This design was run with modified .lib files in place of the original ASAP7 PDK's. Gate delays, capacitances and power were changed (see the excerpt below), so these are not the results of the original ASAP7. The PDK's .lef, .gds and wire RC files are unchanged.

### src/rtl/pipeline_pkg.sv
// Shared types and constants for the filter pipeline: pixel/word widths,
// the filter weight sum, and the loader FSM state encoding.
package pipeline_pkg;

  localparam int PIX_W      = 8;
  localparam int WORD_W     = 16;
  localparam int WEIGHT_SUM = 63;

  typedef enum logic [1:0] {
    IDLE,
    ACTIVE,
    STALL
  } state_t;

  // pix * WEIGHT_SUM as shift-subtract; 255*63 = 16065 fits in WORD_W bits.
  function automatic logic [WORD_W-1:0] scale_pix(input logic [PIX_W-1:0] pix);
    logic [WORD_W-1:0] w;
    w = {{(WORD_W-PIX_W){1'b0}}, pix};
    return (w << 6) - w;
  endfunction

endpackage

### src/rtl/sync_fifo.sv
// Synchronous FIFO with wrap-bit pointers and registered full/empty flags.
// Read data is the head entry; a word written this cycle is never bypassed to the read side.
module sync_fifo #(
  parameter int DEPTH = 8,
  parameter int WIDTH = 8
) (
  input  logic             clock,
  input  logic             reset,
  input  logic             push,
  input  logic [WIDTH-1:0] wr_dat,
  input  logic             pop,
  output logic [WIDTH-1:0] rd_dat,
  output logic             full,
  output logic             empty
);

  localparam int AW = $clog2(DEPTH);
  localparam logic [AW:0] CNT_FULL = (AW+1)'(DEPTH);

  logic [WIDTH-1:0] mem [DEPTH];
  logic [AW:0]      wr_ptr, rd_ptr;
  logic [AW:0]      wr_ptr_nxt, rd_ptr_nxt, count_nxt;
  logic             do_push, do_pop;

  assign do_push = push && !full;
  assign do_pop  = pop && !empty;

  always_comb begin
    wr_ptr_nxt = wr_ptr + {{AW{1'b0}}, do_push};
    rd_ptr_nxt = rd_ptr + {{AW{1'b0}}, do_pop};
    count_nxt  = wr_ptr_nxt - rd_ptr_nxt;
  end

  always_ff @(posedge clock or posedge reset) begin
    if (reset) begin
      wr_ptr <= '0;
      rd_ptr <= '0;
      full   <= 1'b0;
      empty  <= 1'b1;
    end else begin
      wr_ptr <= wr_ptr_nxt;
      rd_ptr <= rd_ptr_nxt;
      full   <= (count_nxt == CNT_FULL);
      empty  <= (count_nxt == '0);
    end
  end

  always_ff @(posedge clock) begin
    if (do_push) begin
      mem[wr_ptr[AW-1:0]] <= wr_dat;
    end
  end

  assign rd_dat = mem[rd_ptr[AW-1:0]];

endmodule

### src/rtl/input_pixel_loader.sv
// Pipeline front end: buffers pixels, scales by the weight sum (SCALE_EN) or passes them
// through zero-extended (SCALE_EN undefined), and emits them with valid/ready plus frame pulses.
module input_pixel_loader
  import pipeline_pkg::*;
#(
  parameter int DEPTH     = 8,
  parameter int FRAME_LEN = 64
) (
  input  logic              clock,
  input  logic              reset,
  input  logic [PIX_W-1:0]  DataIn,
  input  logic              StartIn,
  output logic              Full,
  output logic [WORD_W-1:0] DataOut,
  output logic              StartOut,
  input  logic              ReadyIn,
  output logic              FrameDone,
  output logic              Overflow
);

  localparam int CW = (FRAME_LEN > 1) ? $clog2(FRAME_LEN) : 1;
  localparam logic [CW-1:0] CNT_LAST = CW'(FRAME_LEN - 1);

  state_t            state_q, state_d;
  logic [PIX_W-1:0]  fifo_dat;
  logic              fifo_full, fifo_empty;
  logic              load, handshake;
  logic [WORD_W-1:0] scaled, data_q;
  logic [CW-1:0]     frame_cnt;
  logic              frame_done_q, overflow_q;

  sync_fifo #(
    .DEPTH (DEPTH),
    .WIDTH (PIX_W)
  ) u_fifo (
    .clock  (clock),
    .reset  (reset),
    .push   (StartIn),
    .wr_dat (DataIn),
    .pop    (load),
    .rd_dat (fifo_dat),
    .full   (fifo_full),
    .empty  (fifo_empty)
  );

`ifdef SCALE_EN
  assign scaled = scale_pix(fifo_dat);
`else
  assign scaled = {{(WORD_W-PIX_W){1'b0}}, fifo_dat};
`endif

  assign handshake = (state_q != IDLE) && ReadyIn;
  assign load      = !fifo_empty && ((state_q == IDLE) || ReadyIn);

  always_comb begin
    state_d = state_q;
    case (state_q)
      IDLE: begin
        if (load) state_d = ACTIVE;
      end
      ACTIVE, STALL: begin
        if (!ReadyIn)  state_d = STALL;
        else if (load) state_d = ACTIVE;
        else           state_d = IDLE;
      end
      default: state_d = IDLE;
    endcase
  end

  always_ff @(posedge clock or posedge reset) begin
    if (reset) state_q <= IDLE;
    else       state_q <= state_d;
  end

  // Output word clears to zero when the last word is taken with nothing behind it.
  always_ff @(posedge clock or posedge reset) begin
    if (reset) begin
      data_q <= '0;
    end else if (load) begin
      data_q <= scaled;
    end else if (handshake) begin
      data_q <= '0;
    end
  end

  always_ff @(posedge clock or posedge reset) begin
    if (reset) begin
      frame_cnt    <= '0;
      frame_done_q <= 1'b0;
    end else begin
      frame_done_q <= 1'b0;
      if (handshake) begin
        if (frame_cnt == CNT_LAST) begin
          frame_cnt    <= '0;
          frame_done_q <= 1'b1;
        end else begin
          frame_cnt <= frame_cnt + CW'(1);
        end
      end
    end
  end

  always_ff @(posedge clock or posedge reset) begin
    if (reset)                      overflow_q <= 1'b0;
    else if (StartIn && fifo_full)  overflow_q <= 1'b1;
  end

  assign Full      = fifo_full;
  assign DataOut   = data_q;
  assign StartOut  = (state_q != IDLE);
  assign FrameDone = frame_done_q;
  assign Overflow  = overflow_q;

endmodule

### config.mk
export PLATFORM = asap7
export DESIGN_NAME = input_pixel_loader
export DESIGN_NICKNAME = d
export VERILOG_FILES = /design/src/rtl/pipeline_pkg.sv /design/src/rtl/sync_fifo.sv /design/src/rtl/input_pixel_loader.sv
export SDC_FILE = /design/constraint.sdc
export NUM_CORES = 1
export LEC_CHECK = 0
export BUFFER_PORTS_ARGS = -buffer_cell BUFx2_ASAP7_75t_R
export CORE_AREA = 1.5 1.5 11.9 19.8
export CORNER = TC
export CTS_CLUSTER_DIAMETER = 8
export DETAILED_ROUTE_END_ITERATION = 12
export DIE_AREA = 0 0 13.4 21.3
export PLACE_DENSITY = 0.49
export SLEW_MARGIN = 30
export SYNTH_ARGS = -nofsm -noshare
export SYNTH_HDL_FRONTEND = slang
export SYNTH_SLANG_ARGS = --single-unit
export TC_NLDM_LIB_FILES = /design/modified/asap7sc7p5t_AO_RVT_TT_nldm_211120.lib /design/modified/asap7sc7p5t_INVBUF_RVT_TT_nldm_220122.lib /design/modified/asap7sc7p5t_OA_RVT_TT_nldm_211120.lib /design/modified/asap7sc7p5t_SIMPLE_RVT_TT_nldm_211120.lib /design/modified/asap7sc7p5t_SEQ_RVT_TT_nldm_220123.lib
export TNS_END_PERCENT = 30
### constraint.sdc
# times in ps, capacitances in fF
create_clock -name clock -period 291 [get_ports clock]
set_input_delay 58.2 -clock clock [delete_from_list [all_inputs] [get_ports clock]]
set_output_delay 58.2 -clock clock [all_outputs]
set_load 1 [all_outputs]
### asap7_excerpts/config.mk
# Some lines of asap7/config.mk
# The design's config.mk overrides what is set with ?=.
export DONT_USE_CELLS          = *x1p*_ASAP7* *xp*_ASAP7*
export DONT_USE_CELLS          += SDF* ICG*
export IO_PLACER_H             ?= M4
export IO_PLACER_V             ?= M5
export PLACE_DENSITY ?= 0.60
export MIN_ROUTING_LAYER       ?= M2
export MIN_CLK_ROUTING_LAYER   ?= M4
export MAX_ROUTING_LAYER       ?= M7
### asap7_excerpts/tech.lef
# Some lines of asap7/lef/asap7_tech_1x_201209.lef
LAYER M2
  TYPE ROUTING ;
  DIRECTION HORIZONTAL ;
  WIDTH 0.018 ;
  PITCH 0.045 0.036 ;
END M2
LAYER M3
  TYPE ROUTING ;
  DIRECTION VERTICAL ;
  PITCH 0.036 ;
  WIDTH 0.018 ;
END M3
LAYER M4
  TYPE ROUTING ;
  DIRECTION HORIZONTAL ;
  PITCH 0.048 ;
  WIDTH 0.024 ;
END M4
LAYER M5
  TYPE ROUTING ;
  DIRECTION VERTICAL ;
  PITCH 0.048 ;
  WIDTH 0.024 ;
END M5
LAYER M6
  TYPE ROUTING ;
  DIRECTION HORIZONTAL ;
  PITCH 0.064 ;
  WIDTH 0.032 ;
END M6
LAYER M7
  TYPE ROUTING ;
  DIRECTION VERTICAL ;
  PITCH 0.064 ;
  WIDTH 0.032 ;
  TYPE ROUTING ;
  DIRECTION VERTICAL ;
END M7
# Some lines of asap7/lef/asap7sc7p5t_28_R_1x_220121a.lef
SITE asap7sc7p5t
  CLASS CORE ;
  SIZE 0.054 BY 0.270 ;
END asap7sc7p5t
### asap7_excerpts/setRC.tcl
# Some lines of asap7/setRC.tcl
# kohm/um and fF/um, for estimates until the routed wires are extracted.
set_layer_rc -layer M2 -resistance 4.62311E-02 -capacitance 1.84542E-01
set_layer_rc -layer M3 -resistance 3.63251E-02 -capacitance 1.53955E-01
set_layer_rc -layer M4 -resistance 2.03083E-02 -capacitance 1.89434E-01
set_layer_rc -layer M5 -resistance 1.93005E-02 -capacitance 1.71593E-01
set_layer_rc -layer M6 -resistance 1.18619E-02 -capacitance 1.76146E-01
set_layer_rc -layer M7 -resistance 1.25311E-02 -capacitance 1.47030E-01
set_wire_rc -signal -resistance 3.23151E-02 -capacitance 1.73323E-01
set_wire_rc -clock -resistance 5.13971E-02 -capacitance 1.44549E-01
### asap7_excerpts/modified/cells.lib
/* Modified .lib (not the original ASAP7 values) */
/* An excerpt, not the whole library; the values are the modified ones that the flow read. Cells:
   for some kinds of gate, the type with the most instances after synthesis of the first run. It
   also covers part of the worst setup path after layout of the first run. Delay tables are given
   for some arcs of that path, cut to the rows and columns near its slews and loads. Further tables
   are examples, with their first few index points only. Units and nominal conditions, the same in
   each file, are given once. Other cells, attributes and tables are omitted. */
/* /design/modified/asap7sc7p5t_AO_RVT_TT_nldm_211120.lib (modified) */
library (asap7sc7p5t_AO_RVT_TT_nldm_211120) {
  delay_model : table_lookup;
  capacitive_load_unit (1,ff);
  leakage_power_unit : "1pW";
  time_unit : "1ps";
  voltage_unit : "1V";
  input_threshold_pct_fall : 50;
  input_threshold_pct_rise : 50;
  nom_voltage : 0.7;
  output_threshold_pct_fall : 50;
  output_threshold_pct_rise : 50;
  slew_lower_threshold_pct_fall : 10;
  slew_lower_threshold_pct_rise : 10;
  slew_upper_threshold_pct_fall : 90;
  slew_upper_threshold_pct_rise : 90;
  lu_table_template (delay_template_7x7_x1) {
    variable_1 : input_net_transition;
    variable_2 : total_output_net_capacitance;
  }
  cell (AO21x1_ASAP7_75t_R) {
    area : 0.08748;
    leakage_power () {
      value : 104.346;
    }
    pin (Y) {
      direction : output;
      function : "(A1 * A2) + (B)";
      max_capacitance : 46.08;
      timing () {
        related_pin : "A1";
        timing_sense : positive_unate;
        timing_type : combinational;
        cell_rise (delay_template_7x7_x1) {
          index_1 ("5, 10");
          index_2 ("0.72, 1.44");
          values ( \
            "15.1456, 18.1183", \
            "16.152, 19.1233" \
          );
        }
      }
    }
    pin (A1) {
      direction : input;
      capacitance : 0.589387;
    }
    pin (A2) {
      direction : input;
      capacitance : 0.604221;
    }
    pin (B) {
      direction : input;
      capacitance : 0.604981;
    }
  }
}
/* /design/modified/asap7sc7p5t_INVBUF_RVT_TT_nldm_220122.lib (modified) */
library (asap7sc7p5t_INVBUF_RVT_TT_nldm_211120) {
  lu_table_template (delay_template_7x7_x1) {
    variable_1 : input_net_transition;
    variable_2 : total_output_net_capacitance;
  }
  cell (BUFx2_ASAP7_75t_R) {
    area : 0.0729;
    leakage_power () {
      value : 66.8487;
    }
    pin (Y) {
      direction : output;
      function : "A";
      max_capacitance : 92.16;
      timing () {
        related_pin : "A";
        timing_sense : positive_unate;
        timing_type : combinational;
        cell_rise (delay_template_7x7_x1) {
          index_1 ("20, 40, 80");
          index_2 ("1.44, 2.88");
          values ( \
            "24.8726, 28.5768", \
            "30.9446, 34.7648", \
            "39.1726, 43.1066" \
          );
        }
      }
    }
    pin (A) {
      direction : input;
      capacitance : 0.539622;
    }
  }
  cell (INVx1_ASAP7_75t_R) {
    area : 0.04374;
    leakage_power () {
      value : 33.7648;
    }
    pin (Y) {
      direction : output;
      function : "!A";
      max_capacitance : 46.08;
      timing () {
        related_pin : "A";
        timing_sense : negative_unate;
        timing_type : combinational;
        cell_rise (delay_template_7x7_x1) {
          index_1 ("5, 10");
          index_2 ("0.72, 1.44");
          values ( \
            "4.90408, 6.98729", \
            "6.17655, 8.24729" \
          );
        }
      }
    }
    pin (A) {
      direction : input;
      capacitance : 0.681921;
    }
  }
}
/* /design/modified/asap7sc7p5t_OA_RVT_TT_nldm_211120.lib (modified) */
library (asap7sc7p5t_OA_RVT_TT_nldm_211120) {
  lu_table_template (delay_template_7x7_x1) {
    variable_1 : input_net_transition;
    variable_2 : total_output_net_capacitance;
  }
  power_lut_template (power_template_7x7_x1) {
    variable_1 : input_transition_time;
    variable_2 : total_output_net_capacitance;
  }
  cell (OA211x2_ASAP7_75t_R) {
    area : 0.11664;
    leakage_power () {
      value : 71.3007;
    }
    pin (Y) {
      direction : output;
      function : "(A1 * B * C) + (A2 * B * C)";
      max_capacitance : 92.16;
      timing () {
        related_pin : "A1";
        timing_sense : positive_unate;
        timing_type : combinational;
        cell_rise (delay_template_7x7_x1) {
          index_1 ("5, 10, 20");
          index_2 ("1.44, 2.88");
          values ( \
            "16.1505, 18.7208", \
            "17.0155, 19.589", \
            "18.9156, 21.4798" \
          );
        }
      }
      internal_power () {
        related_pin : "C";
        when : "(!A1 * A2 * B)";
        rise_power (power_template_7x7_x1) {
          index_1 ("5, 10");
          index_2 ("1.44, 2.88");
          values ( \
            "0.158732, 0.163946", \
            "0.15707, 0.162401" \
          );
        }
      }
    }
    pin (A1) {
      direction : input;
      capacitance : 0.468568;
    }
    pin (A2) {
      direction : input;
      capacitance : 0.496232;
    }
    pin (B) {
      direction : input;
      capacitance : 0.37806;
    }
    pin (C) {
      direction : input;
      capacitance : 0.388276;
    }
  }
}
/* /design/modified/asap7sc7p5t_SIMPLE_RVT_TT_nldm_211120.lib (modified) */
library (asap7sc7p5t_SIMPLE_RVT_TT_nldm_211120) {
  lu_table_template (delay_template_7x7_x1) {
    variable_1 : input_net_transition;
    variable_2 : total_output_net_capacitance;
  }
  power_lut_template (power_template_7x7_x1) {
    variable_1 : input_transition_time;
    variable_2 : total_output_net_capacitance;
  }
  cell (AND2x2_ASAP7_75t_R) {
    area : 0.08748;
    leakage_power () {
      value : 59.9144;
    }
    pin (Y) {
      direction : output;
      function : "(A * B)";
      max_capacitance : 92.16;
      timing () {
        related_pin : "A";
        timing_sense : positive_unate;
        timing_type : combinational;
        cell_rise (delay_template_7x7_x1) {
          index_1 ("5, 10");
          index_2 ("1.44, 2.88, 5.76");
          values ( \
            "23.5459, 27.8878, 35.4313", \
            "25.0136, 29.3424, 36.915" \
          );
        }
      }
    }
    pin (A) {
      direction : input;
      capacitance : 0.492993;
    }
    pin (B) {
      direction : input;
      capacitance : 0.536848;
    }
  }
  cell (MAJx2_ASAP7_75t_R) {
    area : 0.13122;
    leakage_power () {
      value : 135.682;
    }
    pin (Y) {
      direction : output;
      function : "(A * B) + (A * C) + (B * C)";
      max_capacitance : 92.16;
      timing () {
        related_pin : "A";
        timing_sense : positive_unate;
        timing_type : combinational;
        cell_rise (delay_template_7x7_x1) {
          index_1 ("5, 10");
          index_2 ("1.44, 2.88, 5.76");
          values ( \
            "16.5729, 19.5138, 24.507", \
            "17.7011, 20.6361, 25.6291" \
          );
        }
      }
    }
    pin (A) {
      direction : input;
      capacitance : 0.537856;
    }
    pin (B) {
      direction : input;
      capacitance : 1.01494;
    }
    pin (C) {
      direction : input;
      capacitance : 0.863109;
    }
  }
  cell (NAND2x1_ASAP7_75t_R) {
    area : 0.08748;
    leakage_power () {
      value : 72.9884;
    }
    pin (Y) {
      direction : output;
      function : "(!A) + (!B)";
      max_capacitance : 46.08;
      timing () {
        related_pin : "A";
        timing_sense : negative_unate;
        timing_type : combinational;
        cell_rise (delay_template_7x7_x1) {
          index_1 ("40, 80");
          index_2 ("0.72, 1.44, 2.88, 5.76");
          values ( \
            "16.6386, 19.7498, 25.0733, 34.1028", \
            "22.7691, 27.181, 34.2826, 45.5106" \
          );
        }
      }
      internal_power () {
        related_pin : "B";
        rise_power (power_template_7x7_x1) {
          index_1 ("5, 10");
          index_2 ("0.72, 1.44, 2.88");
          values ( \
            "0.114398, 0.118949, 0.122634", \
            "0.109898, 0.113463, 0.117587" \
          );
        }
      }
    }
    pin (A) {
      direction : input;
      capacitance : 1.20802;
    }
    pin (B) {
      direction : input;
      capacitance : 1.2082;
    }
  }
  cell (NOR2x1_ASAP7_75t_R) {
    area : 0.08748;
    leakage_power () {
      value : 42.6727;
    }
    pin (Y) {
      direction : output;
      function : "(!A * !B)";
      max_capacitance : 46.08;
      timing () {
        related_pin : "A";
        timing_sense : negative_unate;
        timing_type : combinational;
        cell_rise (delay_template_7x7_x1) {
          index_1 ("5, 10");
          index_2 ("0.72, 1.44, 2.88");
          values ( \
            "11.2054, 14.5927, 21.2658", \
            "13.0207, 16.4348, 23.1426" \
          );
        }
      }
    }
    pin (A) {
      direction : input;
      capacitance : 0.961306;
    }
    pin (B) {
      direction : input;
      capacitance : 0.976493;
    }
  }
  cell (OR3x1_ASAP7_75t_R) {
    area : 0.08748;
    leakage_power () {
      value : 70.1384;
    }
    pin (Y) {
      direction : output;
      function : "(A) + (B) + (C)";
      max_capacitance : 46.08;
      timing () {
        related_pin : "A";
        timing_sense : positive_unate;
        timing_type : combinational;
        cell_rise (delay_template_7x7_x1) {
          index_1 ("5, 10");
          index_2 ("0.72, 1.44, 2.88");
          values ( \
            "11.9742, 14.7285, 19.9626", \
            "13.4824, 16.2314, 21.4738" \
          );
        }
      }
    }
    pin (A) {
      direction : input;
      capacitance : 0.591509;
    }
    pin (B) {
      direction : input;
      capacitance : 0.553062;
    }
    pin (C) {
      direction : input;
      capacitance : 0.553348;
    }
  }
  cell (TIEHIx1_ASAP7_75t_R) {
    area : 0.04374;
    leakage_power () {
      value : 0.666393;
    }
    pin (H) {
      direction : output;
      function : "1";
    }
  }
  cell (XNOR2x2_ASAP7_75t_R) {
    area : 0.16038;
    leakage_power () {
      value : 167.941;
    }
    pin (Y) {
      direction : output;
      function : "(A * B) + (!A * !B)";
      max_capacitance : 92.16;
      timing () {
        related_pin : "A";
        timing_sense : positive_unate;
        timing_type : combinational;
        when : "B";
        cell_rise (delay_template_7x7_x1) {
          index_1 ("5, 10, 20");
          index_2 ("1.44, 2.88, 5.76");
          values ( \
            "16.0878, 18.8028, 23.4654", \
            "16.936, 19.6507, 24.3142", \
            "18.5876, 21.2933, 25.9394" \
          );
        }
      }
    }
    pin (A) {
      direction : input;
      capacitance : 0.992108;
    }
    pin (B) {
      direction : input;
      capacitance : 0.959155;
    }
  }
}
/* /design/modified/asap7sc7p5t_SEQ_RVT_TT_nldm_220123.lib (modified) */
library (asap7sc7p5t_SEQ_RVT_TT_nldm_220123) {
  lu_table_template (delay_template_7x7) {
    variable_1 : input_net_transition;
    variable_2 : total_output_net_capacitance;
  }
  power_lut_template (passive_power_template_7x1) {
    variable_1 : input_transition_time;
  }
  cell (DFFASRHQNx1_ASAP7_75t_R) {
    area : 0.37908;
    pin (QN) {
      direction : output;
      function : "IQN";
      max_capacitance : 46.08;
      timing () {
        related_pin : "CLK";
        timing_sense : non_unate;
        timing_type : rising_edge;
        cell_fall (delay_template_7x7) {
          index_1 ("20, 40");
          index_2 ("2.88, 5.76");
          values ( \
            "70.137, 83.1656", \
            "75.6347, 88.6671" \
          );
        }
      }
    }
    pin (CLK) {
      direction : input;
      capacitance : 0.453641;
    }
    pin (D) {
      direction : input;
      capacitance : 0.550445;
    }
    pin (RESETN) {
      direction : input;
      capacitance : 0.724994;
    }
    pin (SETN) {
      direction : input;
      capacitance : 1.05786;
    }
    ff (IQN,IQNN) {
      clear : "!SETN";
      clocked_on : "CLK";
      next_state : "!D";
      preset : "!RESETN";
    }
  }
  cell (DFFHQNx1_ASAP7_75t_R) {
    area : 0.2916;
    leakage_power () {
      value : 202.169;
    }
    pin (QN) {
      direction : output;
      function : "IQN";
      max_capacitance : 46.08;
    }
    pin (CLK) {
      direction : input;
      capacitance : 0.465241;
      internal_power () {
        when : "(!D * !QN)";
        fall_power (passive_power_template_7x1) {
          index_1 ("5, 10");
          values ( \
            "0.482023, 0.47914" \
          );
        }
      }
    }
    pin (D) {
      direction : input;
      capacitance : 0.547646;
    }
    ff (IQN,IQNN) {
      clocked_on : "CLK";
      next_state : "!D";
    }
  }
}
Results with the modified .lib:
The excerpt's cells in the synthesized netlist of the first run
Instances and area: DFFHQNx1 (number 64, total area 18.662 um^2); NAND2x1 (number 54, total area 4.724 um^2); INVx1 (number 52, total area 2.274 um^2); NOR2x1 (number 45, total area 3.937 um^2); AO21x1 (number 43, total area 3.762 um^2); OA211x2 (number 34, total area 3.966 um^2); DFFASRHQNx1 (number 28, total area 10.614 um^2); BUFx2 (number 21, total area 1.531 um^2); OR3x1 (number 19, total area 1.662 um^2); AND2x2 (number 12, total area 1.050 um^2); XNOR2x2 (number 7, total area 1.123 um^2); MAJx2 (number 1, total area 0.131 um^2); TIEHIx1 (number 1, total area 0.044 um^2); types not in the excerpt (22) (number 86, total area 10.687 um^2); total (number 467, total area 64.167 um^2).

Cell delays on the worst setup path of the routed design of the first run
Extracted parasitics: loads include the wires, and delays are computed at the effective capacitance, not at the whole load.

Kind: register to output. Clock arrival at the launching flip-flop: 73.3 ps.

Arcs: DFFASRHQNx1 (arc CLK to QN, transitions rise to fall, wire delay to the input 0.0 ps, input transition 30.9 ps, load capacitance 5.01 fF, arc delay 82.3 ps, arrival at the output 155.6 ps); NAND2x1 (arc A to Y, transitions fall to rise, wire delay to the input 0.7 ps, input transition 53.2 ps, load capacitance 1.90 fF, arc delay 24.0 ps, arrival at the output 180.3 ps); BUFx2 (arc A to Y, transitions rise to rise, wire delay to the input 0.0 ps, input transition 25.6 ps, load capacitance 1.16 fF, arc delay 25.8 ps, arrival at the output 206.2 ps).

Arrival: 206.3 ps. Required time: 232.8 ps. Slack: 26.5 ps.

Results with the modified .lib:
==> metrics.cfg, run 1 <==
[pwr]
p_clk_frac = 0.106
vdd_drop_max_mv = 7.89
combPwrFrac = 0.474
intPower_mw = 1.04
power_density_nw_per_um2 = 24900
netSwitchingFraction = 0.405
netSwitchingPower_uw = 710
power_frac_seq = 0.420
p_leak_nw = 35.4

[synth]
ys_seq_elements = 92
yosysMostFrequentCell = DFFHQNx1
synth_common_cells = DFFHQNx1, NAND2x1, INVx1, NOR2x1, AO21x1
ys_seq_area_frac = 0.456
ys_async_sr_fraction = 0.304
yosysTopAreaCell = DFFHQNx1
synth_area_leaders = DFFHQNx1, DFFASRHQNx1, NAND2x1, OA211x2, NOR2x1
synth_area_per_cell_um2 = 0.137
post-synth-top-area-fraction = 0.291
synth_area_um2 = 64.2
ys.flop_type = DFFHQNx1
synthCells = 467
ys_types = 35
yosysWarnings = 1

[placement]
io_buffers = 23
gp_congestion = 0.500
dp_hpwl_um = 901
placed_cell_area_um2 = 68.7

[clock_tree]
h-tree-depth = 3
hold_buffers = 1
cts.sinks = 92
insertion_delay_ps = 75
cts_buffers = 9
cts_tree = built
post_cts.repair.setup_buffers = 0
cts.repair.resized = 0
cts-root-buf = BUFx4
cts_buffer_depth = 2
cts.reportedPaths.clkPinSlew_ps = 32

[final_layout]
n_antenna_cell = 0
drive_gt1_frac = 0.305
fin_area_um2 = 70.4
fin_util = 0.375
n_fill_cell = 926
syn2layout_area_growth_pct = 9.68
num-nets-final = 528

[floorplan]
dieArea_um2 = 285
core_um2 = 188
start_util = 0.342
rows = 67
die_x_um = 13.4
num_io_pins = 32
die_h_um = 21.3

[worst_setup_path]
path_class = flip-flop to primary output
critPathRequiredTime_ps = 233
crit_path_start_kind = flip-flop
crit_fanout = 5
crit_path_end_kind = primary output
cp.arrival_ps = 206

[timing]
setup_tns_ps = 0
period_needed_ps = 265
finClkSkew_ps = 5.52
timing.fmax_ghz = 3.78
min_period_over_period = 0.909
hold_viol_final = 0
whs_ps = 3.19
setup_viol = 0
finalMaxSlewViolations = 0
slew-limit-headroom = 0.669
tightest_slew_ps = 106
rsz0062_at_grt = false

[global_routing]
grt-ovfl-total = 0
grt_pass1_wl_um = 1970
grt_max_degree = 47
grt_usage = 0.0550
grt_pass1_vias = 3728

[drt]
dr.pass1.iters = 4
wl_um = 1280
routed_via_density = 6.13
drcViolationCount = 0
route.vias.total = 4013
antenna_left = 0
drtIter0Drc = 119
wire_per_inst_um = 1.95

[run]
drv_cap = 0

[worst_hold_path]
holdCritPathClass = primary input to async pin

[run_status]
status = complete, no violations

==> cells in the final DEF, fill, tap and decap left out, types with 2 or more instances in the layout <==
cell type / netlist / layout
DFFHQNx1: 64 / 64
NAND2x1: 54 / 54
INVx1: 52 / 52
NOR2x1: 45 / 45
AO21x1: 43 / 43
OA211x2: 34 / 34
DFFASRHQNx1: 28 / 28
TIEHIx1: 1 / 28
BUFx2: 21 / 25
OA21x2: 20 / 20
OR3x1: 19 / 19
BUFx3: 4 / 13
AND2x2: 12 / 12
BUFx4: 0 / 9
AO32x1: 8 / 8
AO21x2: 8 / 8
TIELOx1: 1 / 8
XOR2x2: 7 / 7
XNOR2x2: 7 / 7
AND3x1: 4 / 4
OR5x1: 3 / 3
OR2x2: 3 / 3
OR4x2: 3 / 3
BUFx6f: 7 / 3
AND2x4: 2 / 2
AOI21x1: 2 / 2
AOI211x1: 2 / 2
AND4x1: 2 / 2
INVx2: 0 / 2
INVx4: 0 / 2
INVx5: 0 / 2
==> cell families after synthesis <==
family                   after synthesis  share of synthesized area
other                                  2                    0.00136
adder cells (fa/ha/maj)                1                    0.00204
AO/OA/AOI/OAI                        118                      0.192
flip-flops                            92                      0.456
XOR/XNOR                              14                     0.0350
AND/OR/NAND/NOR                      151                      0.214
buffers and inverters                 89                     0.0988
==> state kept, by name, summed over array words and instances, names as in the netlist <==
register       flops
u_fifo.rd_ptr      4
DataOut            8
u_fifo.wr_ptr      4
u_fifo.empty       1
FrameDone          1
Overflow           1
u_fifo.mem        64
u_fifo.full        1
frame_cnt          6
state_q            2
==> per-stage QoR <==
step           instances  setup WS (ps)  total power, mW
2_1_floorplan        501           38.6             1.48
3_3_place_gp         637           28.7             1.58
3_5_place_dp         637           26.5             1.58
4_1_cts              654           24.0             1.76
5_1_grt              655           16.9             1.83
6_report             655           26.5             1.75
==> power by group through the flow <==
stage / logic, mW / clock network (mW) / registers (mW)
2_1_floorplan: 0.754 / 0 / 0.723
3_3_place_gp: 0.827 / 0 / 0.749
3_5_place_dp: 0.833 / 0 / 0.751
4_1_cts: 0.838 / 0.190 / 0.737
5_1_grt: 0.880 / 0.200 / 0.748
6_report: 0.829 / 0.186 / 0.735
==> worst paths after layout <==
kind | end | depth (start not counted) | slack (ps) | startpoint
max in group asynchronous | u_fifo.empty$_DFF_PP1_ | 4 | 186 | reset
worst min-delay path | u_fifo.wr_ptr[0]$_DFF_PP0_ | 3 | 3 | reset
min in group clock | Overflow$_DFFE_PP0P_ | 2 | 6 | StartIn
worst min register to register | u_fifo.mem[5][4]$_DFFE_PP_ | 2 | 55 | u_fifo.mem[5][4]$_DFFE_PP_
worst max-delay path | StartOut | 2 | 26 | state_q[1]$_DFFE_PP0P_
worst max register to register | u_fifo.empty$_DFF_PP1_ | 5 | 29 | u_fifo.wr_ptr[1]$_DFF_PP0_
==> per-layer routing <==
layer / track usage / routed length (um) / vias to the layer above
M7: 0 / 0 / -
M6: 0 / 0 / 0
M5: 0.0135 / 24 / 0
M4: 0.0151 / 84 / 19
M3: 0.124 / 697 / 172
M2: 0.111 / 468 / 2231
M1: - / - / 1591
==> worst max-delay path: stages (launching register included) <==
cell         delay [ps]
DFFASRHQNx1          82
NAND2x1              24
BUFx2                26
==> area by class of cell <==
class,count,area [um^2],share of cell area
sequential,92,29.3,0.416
clock buffer,9,0.919,0.0131
tap,134,3.91,0.0555
multi-input combinational,284,28.5,0.404
timing repair buffer,41,3.40,0.0483
inverter,52,2.27,0.0323
clock inverter,7,0.569,0.00808
tie,36,1.57,0.0224
(Power assumes the default switching activity.)
==> run 2, diff against run 1 <==
--- a/config.mk
+++ b/config.mk
@@ -6,12 +6,14 @@
 export NUM_CORES = 1
 export LEC_CHECK = 0
 export BUFFER_PORTS_ARGS = -buffer_cell BUFx2_ASAP7_75t_R
-export CORE_AREA = 1.5 1.5 11.9 19.8
+export CELL_PAD_IN_SITES_DETAIL_PLACEMENT = 1
+export CELL_PAD_IN_SITES_GLOBAL_PLACEMENT = 1
+export CORE_AREA = 1.5 1.5 10 16.4
 export CORNER = TC
 export CTS_CLUSTER_DIAMETER = 8
 export DETAILED_ROUTE_END_ITERATION = 12
-export DIE_AREA = 0 0 13.4 21.3
-export PLACE_DENSITY = 0.49
+export DIE_AREA = 0 0 11.5 17.9
+export PLACE_DENSITY = 0.82
 export SLEW_MARGIN = 30
 export SYNTH_ARGS = -nofsm -noshare
 export SYNTH_HDL_FRONTEND = slang
==> constraint.sdc (replaced) <==
# times in ps, capacitances in fF
create_clock -name clock -period 310 [get_ports clock]
set_input_delay 62 -clock clock [delete_from_list [all_inputs] [get_ports clock]]
set_output_delay 62 -clock clock [all_outputs]
set_load 1 [all_outputs]
Results with the modified .lib:
==> run 2 against run 1 <==
  * Final area decreased by 1.1%
  * Sequential power is 6.3% lower
  * First-iteration DRC count down 28%
  * Via count rose by 0.45%
  * Sequential share of layout area increased by 0.44 points
  * Critical endpoint is now u_fifo.mem[1][5]$_DFFE_PP_
  * Critical path type is now flip-flop to flip-flop
==> metrics.cfg, run 2 (same netlist as run 1, synthesis figures left out) <==
[run_status]
status = complete, no violations  ; unchanged

[final_layout]
final_cell_mix = DFFHQNx1, NAND2x1, INVx1  ; unchanged
mostFrequentLayoutCell = DFFHQNx1  ; unchanged
syn2layout_area_growth_pct = 8.52  ; was 9.68%
fin_area_um2 = 69.6  ; was 70.4 um^2
register_area_um2 = 29.3  ; unchanged
n_antenna_cell = 0  ; unchanged
largest_register_ff_count = 64  ; unchanged
multi_input_area_um2 = 28.5  ; unchanged
drive_gt1_frac = 0.298  ; was 0.305
num-nets-final = 523  ; was 528
n_fill_cell = 904  ; was 926

[global_routing]
grt_pass1_wl_um = 2000  ; was 1970 um
grt_usage = 0.0754  ; was 0.0550
grt_max_degree = 35  ; was 47
grt_pass1_vias = 3977  ; was 3728
grt-ovfl-total = 0  ; unchanged

[drt]
antenna_left = 0  ; unchanged
drtIter0Drc = 86  ; was 119
drcViolationCount = 0  ; unchanged
routed_via_density = 6.46  ; was 6.13
dr.pass1.iters = 4  ; unchanged
wire_per_inst_um = 1.99  ; was 1.95 um
route.vias.total = 4031  ; was 4013
wl_um = 1240  ; was 1280 um

[timing]
setup_tns_ps = 0  ; unchanged
finalMaxSlewViolations = 0  ; unchanged
rsz0062_at_grt = false  ; unchanged
timing.fmax_ghz = 3.71
period_needed_ps = 269
min_period_over_period = 0.869
whs_ps = 6.89  ; was 3.19 ps
tightest_slew_ps = 121  ; was 106 ps
fin_ws_ps = 40.6  ; was 26.5 ps
setup_viol = 0  ; unchanged
finClkSkew_ps = 5.49  ; was 5.52 ps
slew-limit-headroom = 0.620  ; was 0.669
hold_viol_final = 0  ; unchanged

[placement]
placed_cell_area_um2 = 67.7  ; was 68.7 um^2
dp_hpwl_um = 877  ; was 901 um
place_ws_ps = 25.5  ; was 26.5 ps
io_buffers = 23  ; unchanged
gp_congestion = 0.553  ; was 0.500

[floorplan]
dieArea_um2 = 206  ; was 285 um^2
die_h_um = 17.9  ; was 21.3 um
core_um2 = 124  ; was 188 um^2
die_x_um = 11.5  ; was 13.4 um
num_io_pins = 32  ; unchanged
start_util = 0.519  ; was 0.342
rows = 54  ; was 67

[clock_tree]
cts.repair.resized = 0  ; unchanged
cts_tree = built  ; unchanged
post_cts.repair.setup_buffers = 0  ; unchanged
cts.sinks = 92  ; unchanged
hold_buffers = 0  ; was 1
cts_buffers = 9  ; unchanged
h-tree-depth = 3  ; unchanged
cts-root-buf = BUFx4  ; unchanged
insertion_delay_ps = 74  ; was 75 ps
cts_buffer_depth = 2  ; unchanged
cts.reportedPaths.clkPinSlew_ps = 33  ; was 32 ps

[run]
drv_cap = 0  ; unchanged

[pwr]
power_density_nw_per_um2 = 24100  ; was 24900 nW/um^2
p_leak_nw = 35.4  ; about the same
vdd_drop_max_mv = 4.46  ; was 7.89 mV

[worst_setup_path]
slowest_stage = DFFASRHQNx1  ; unchanged
crit_path_end_kind = flip-flop  ; was primary output
path_class = flip-flop to flip-flop  ; was flip-flop to primary output
path_cells = AND2x4 > AND2x2 > AND3x1 > BUFx3 > NOR2x1 > AO21x2  ; was NAND2x1 > BUFx2
cp.arrival_ps = 342  ; was 206 ps
slowest_delay_ps = 76  ; was 82 ps
crit_path_start_kind = flip-flop  ; unchanged
crit_fanout = 16  ; was 5
critPathRequiredTime_ps = 383  ; was 233 ps

[worst_hold_path]
holdCritPathClass = primary input to flip-flop  ; was primary input to async pin

## run 2: critical path, delay by kind of cell (launching register included)
| family | cells | cell delay (ps) |
|---|---|---|
| AO/OA/AOI/OAI | 1 | 25 |
| buffers and inverters | 1 | 43 |
| flip-flops | 1 | 76 |
| AND/OR/NAND/NOR | 4 | 118 |
## run 2: stage by stage
step | utilization | power, mW | instances
2_1_floorplan | - | 1.39 | 501
3_3_place_gp | 0.547 | 1.46 | 608
3_5_place_dp | 0.547 | 1.48 | 608
4_1_cts | 0.563 | 1.68 | 624
5_1_grt | 0.563 | 1.74 | 624
6_report | 0.563 | 1.68 | 624
## run 2: power by group
| part | leakage [nW] | switching (mW) | internal, mW |
|---|---|---|---|
| registers | 17.2 | 0.141 | 0.548 |
| clock network | 1.33 | 0.128 | 0.0773 |
| logic | 16.8 | 0.405 | 0.378 |
## run 2: area by class of cell
class / count / share of cell area
sequential: 92 / 0.420
inverter: 52 / 0.0327
timing repair buffer: 36 / 0.0421
clock inverter: 5 / 0.00586
multi-input combinational: 284 / 0.409
tie: 36 / 0.0226
clock buffer: 11 / 0.0224
tap: 108 / 0.0452
## run 2: path summary, 6_finish.rpt
| path | to | from | slack, ps | cells past startpoint |
|---|---|---|---|---|
| hold reg to reg | u_fifo.mem[3][5]$_DFFE_PP_ | u_fifo.mem[3][5]$_DFFE_PP_ | 55 | 2 |
| max in group asynchronous | DataOut[4]$_DFFE_PP0P_ | reset | 213 | 3 |
| hold / removal | state_q[1]$_DFFE_PP0P_ | ReadyIn | 7 | 2 |
| setup / recovery | u_fifo.mem[1][5]$_DFFE_PP_ | u_fifo.full$_DFF_PP0_ | 41 | 6 |
| setup reg to reg | u_fifo.mem[1][5]$_DFFE_PP_ | u_fifo.full$_DFF_PP0_ | 41 | 6 |
| min in group asynchronous | frame_cnt[4]$_DFFE_PP0P_ | reset | 10 | 2 |
## run 2: routing by layer
layer,wire length (um),vias to the layer above,GRT usage
M5,32,0,0.0230
M7,0,-,0
M4,71,32,0.0159
M3,693,151,0.172
M1,-,1581,-
M6,0,0,0
M2,445,2267,0.152
==> run 3, diff against run 2 <==
--- a/config.mk
+++ b/config.mk
@@ -8,12 +8,14 @@
 export BUFFER_PORTS_ARGS = -buffer_cell BUFx2_ASAP7_75t_R
 export CELL_PAD_IN_SITES_DETAIL_PLACEMENT = 1
 export CELL_PAD_IN_SITES_GLOBAL_PLACEMENT = 1
-export CORE_AREA = 1.5 1.5 10 16.4
+export CORE_AREA = 1 1 9.5 15.9
 export CORNER = TC
 export CTS_CLUSTER_DIAMETER = 8
+export CTS_CLUSTER_SIZE = 10
 export DETAILED_ROUTE_END_ITERATION = 12
-export DIE_AREA = 0 0 11.5 17.9
+export DIE_AREA = 0 0 10.5 16.9
 export PLACE_DENSITY = 0.82
+export RECOVER_POWER = 50
 export SLEW_MARGIN = 30
 export SYNTH_ARGS = -nofsm -noshare
 export SYNTH_HDL_FRONTEND = slang
Results with the modified .lib:
==> run 3 against run 2 <==
  * Combinational power shrank 0.8%
  * Register-to-register slack lost 5 ps
  * Die area shrank 14%
  * Count of clock-buffer cells in the layout grew 1
  * First-iteration DRC count shrank 21%
  * Clock power shrank 16%
  * Power shrank 2.3%
  * Hold slack lost 1.4 ps
  * Sequential power is essentially flat
  * Critical endpoint is now u_fifo.mem[1][6]$_DFFE_PP_
==> metrics.cfg, run 3 (same netlist as run 1, synthesis figures left out) <==
[final_layout]
multi_input_area_um2 = 28.3  ; was 28.5 um^2
drive_gt1_frac = 0.297  ; was 0.298
final_cell_mix = DFFHQNx1, NAND2x1, INVx1  ; unchanged
fin_util = 0.562  ; was 0.563
num-nets-final = 523  ; unchanged
n_fill_cell = 900  ; was 904
syn2layout_area_growth_pct = 7.63  ; was 8.52%
largest_register_ff_count = 64  ; unchanged
mostFrequentLayoutCell = DFFHQNx1  ; unchanged
register_area_um2 = 29.3  ; unchanged
n_antenna_cell = 0  ; unchanged

[worst_setup_path]
critPathRequiredTime_ps = 381  ; was 383 ps
crit_fanout = 16  ; unchanged
path_class = flip-flop to flip-flop  ; unchanged
crit_path_start_kind = flip-flop  ; unchanged
cp.arrival_ps = 345  ; was 342 ps
crit_path_end_kind = flip-flop  ; unchanged

[timing]
period_needed_ps = 274  ; was 269 ps
setup_tns_ps = 0  ; unchanged
setup_viol = 0  ; unchanged
rsz0062_at_grt = false  ; unchanged
hold_viol_final = 0  ; unchanged
finClkSkew_ps = 5.71  ; was 5.49 ps
min_period_over_period = 0.885  ; was 0.869
slew-limit-headroom = 0.675  ; was 0.620
tightest_slew_ps = 104  ; was 121 ps
timing.fmax_ghz = 3.65  ; was 3.71 GHz
finalMaxSlewViolations = 0  ; unchanged

[clock_tree]
cts_buffers = 9  ; unchanged
cts.sinks = 92  ; unchanged
h-tree-depth = 3  ; unchanged
cts-root-buf = BUFx4  ; unchanged
cts_tree = built  ; unchanged
hold_buffers = 0  ; unchanged
post_cts.repair.setup_buffers = 0  ; unchanged
insertion_delay_ps = 74  ; about the same
cts.reportedPaths.clkPinSlew_ps = 32  ; was 33 ps
cts_buffer_depth = 2  ; unchanged
cts.repair.resized = 0  ; unchanged

[drt]
routed_via_density = 6.38  ; was 6.46
drtIter0Drc = 68  ; was 86
wire_per_inst_um = 1.95  ; was 1.99 um
dr.pass1.iters = 4  ; unchanged
drcViolationCount = 0  ; unchanged
route.vias.total = 3982  ; was 4031
antenna_left = 0  ; unchanged
wl_um = 1220  ; was 1240 um

[floorplan]
die_h_um = 16.9  ; was 17.9 um
die_x_um = 10.5  ; was 11.5 um
dieArea_um2 = 177  ; was 206 um^2
start_util = 0.522  ; was 0.519
num_io_pins = 32  ; unchanged
rows = 54  ; unchanged
core_um2 = 123  ; was 124 um^2

[pwr]
total_power_mw = 1.64  ; was 1.68 mW
p_leak_nw = 34.9  ; was 35.4 nW
power_density_nw_per_um2 = 23700  ; was 24100 nW/um^2
vdd_drop_max_mv = 4.51  ; was 4.46 mV

[worst_hold_path]
holdCritPathClass = primary input to async pin  ; was primary input to flip-flop

[global_routing]
grt_pass1_vias = 3916  ; was 3977
grt_pass1_wl_um = 1950  ; was 2000 um
grt_max_degree = 35  ; unchanged
grt-ovfl-total = 0  ; unchanged
grt_usage = 0.0878  ; was 0.0754

[run_status]
status = complete, no violations  ; unchanged

[placement]
io_buffers = 23  ; unchanged
gp_congestion = 0.554  ; was 0.553
dp_hpwl_um = 882  ; was 877 um

[run]
drv_cap = 0  ; unchanged

run 3: cell types whose count changed in the layout (fill, tap and decap cells not counted), moves of 2 or more:
cell     before  now
AND2x2       12   14
BUFx16f       2    0
AND2x4        2    0
BUFx2        23   26
BUFx3        11    9
run 3: area by class of cell:
cell class	instances	area share
Sequential cell	92	0.424
Multi-Input combinational cell	284	0.410
Tap cell	108	0.0456
Timing Repair Buffer	36	0.0420
Inverter	52	0.0329
Tie cell	36	0.0228
Clock buffer	12	0.0186
Clock inverter	4	0.00401
run 3: per-layer routing:
layer | GRT usage | wire [um]
M6 | 0 | 0
M2 | 0.177 | 455
M3 | 0.199 | 672
M7 | 0 | 0
M4 | 0.0228 | 64
M5 | 0.0239 | 24
run 3: critical path, stage by stage, from the launching register on:
cell and delay, ps:
DFFASRHQNx1 73, AND2x2 44, AND2x2 32, AND3x1 30, BUFx3 41, NOR2x1 21
AO21x2 25
run 3: worst paths after layout:
kind | start | to | slack [ps] | cells after the start
max | u_fifo.full$_DFF_PP0_ | u_fifo.mem[1][6]$_DFFE_PP_ | 36 | 6
min | reset | DataOut[2]$_DFFE_PP0P_ | 6 | 2
max reg2reg | u_fifo.full$_DFF_PP0_ | u_fifo.mem[1][6]$_DFFE_PP_ | 36 | 6
min reg2reg | u_fifo.mem[3][2]$_DFFE_PP_ | u_fifo.mem[3][2]$_DFFE_PP_ | 55 | 2
max in group asynchronous | reset | frame_cnt[0]$_DFFE_PP0P_ | 210 | 3
min in group clock | ReadyIn | state_q[1]$_DFFE_PP0P_ | 10 | 2
run 3: per-stage QoR:
stage                     std cells  hold slack, ps  area, um^2  worst slack, ps
after floorplan                 501            55.6        65.7             57.6
after global placement          608            56.5        67.7             33.0
after detailed placement        608            56.5        67.7             28.5
after CTS                       624            5.65        69.2             34.7
after global routing            624            3.30        69.1             24.8
final                           624            5.52        69.1             35.7
run 3: power breakdown:
| part | switching [mW] | total, mW | internal [mW] | leakage, nW |
|---|---|---|---|---|
| Sequential | 0.141 | 0.690 | 0.548 | 17.2 |
| Clock | 0.115 | 0.172 | 0.0572 | 0.929 |
| Combinational | 0.400 | 0.776 | 0.376 | 16.7 |
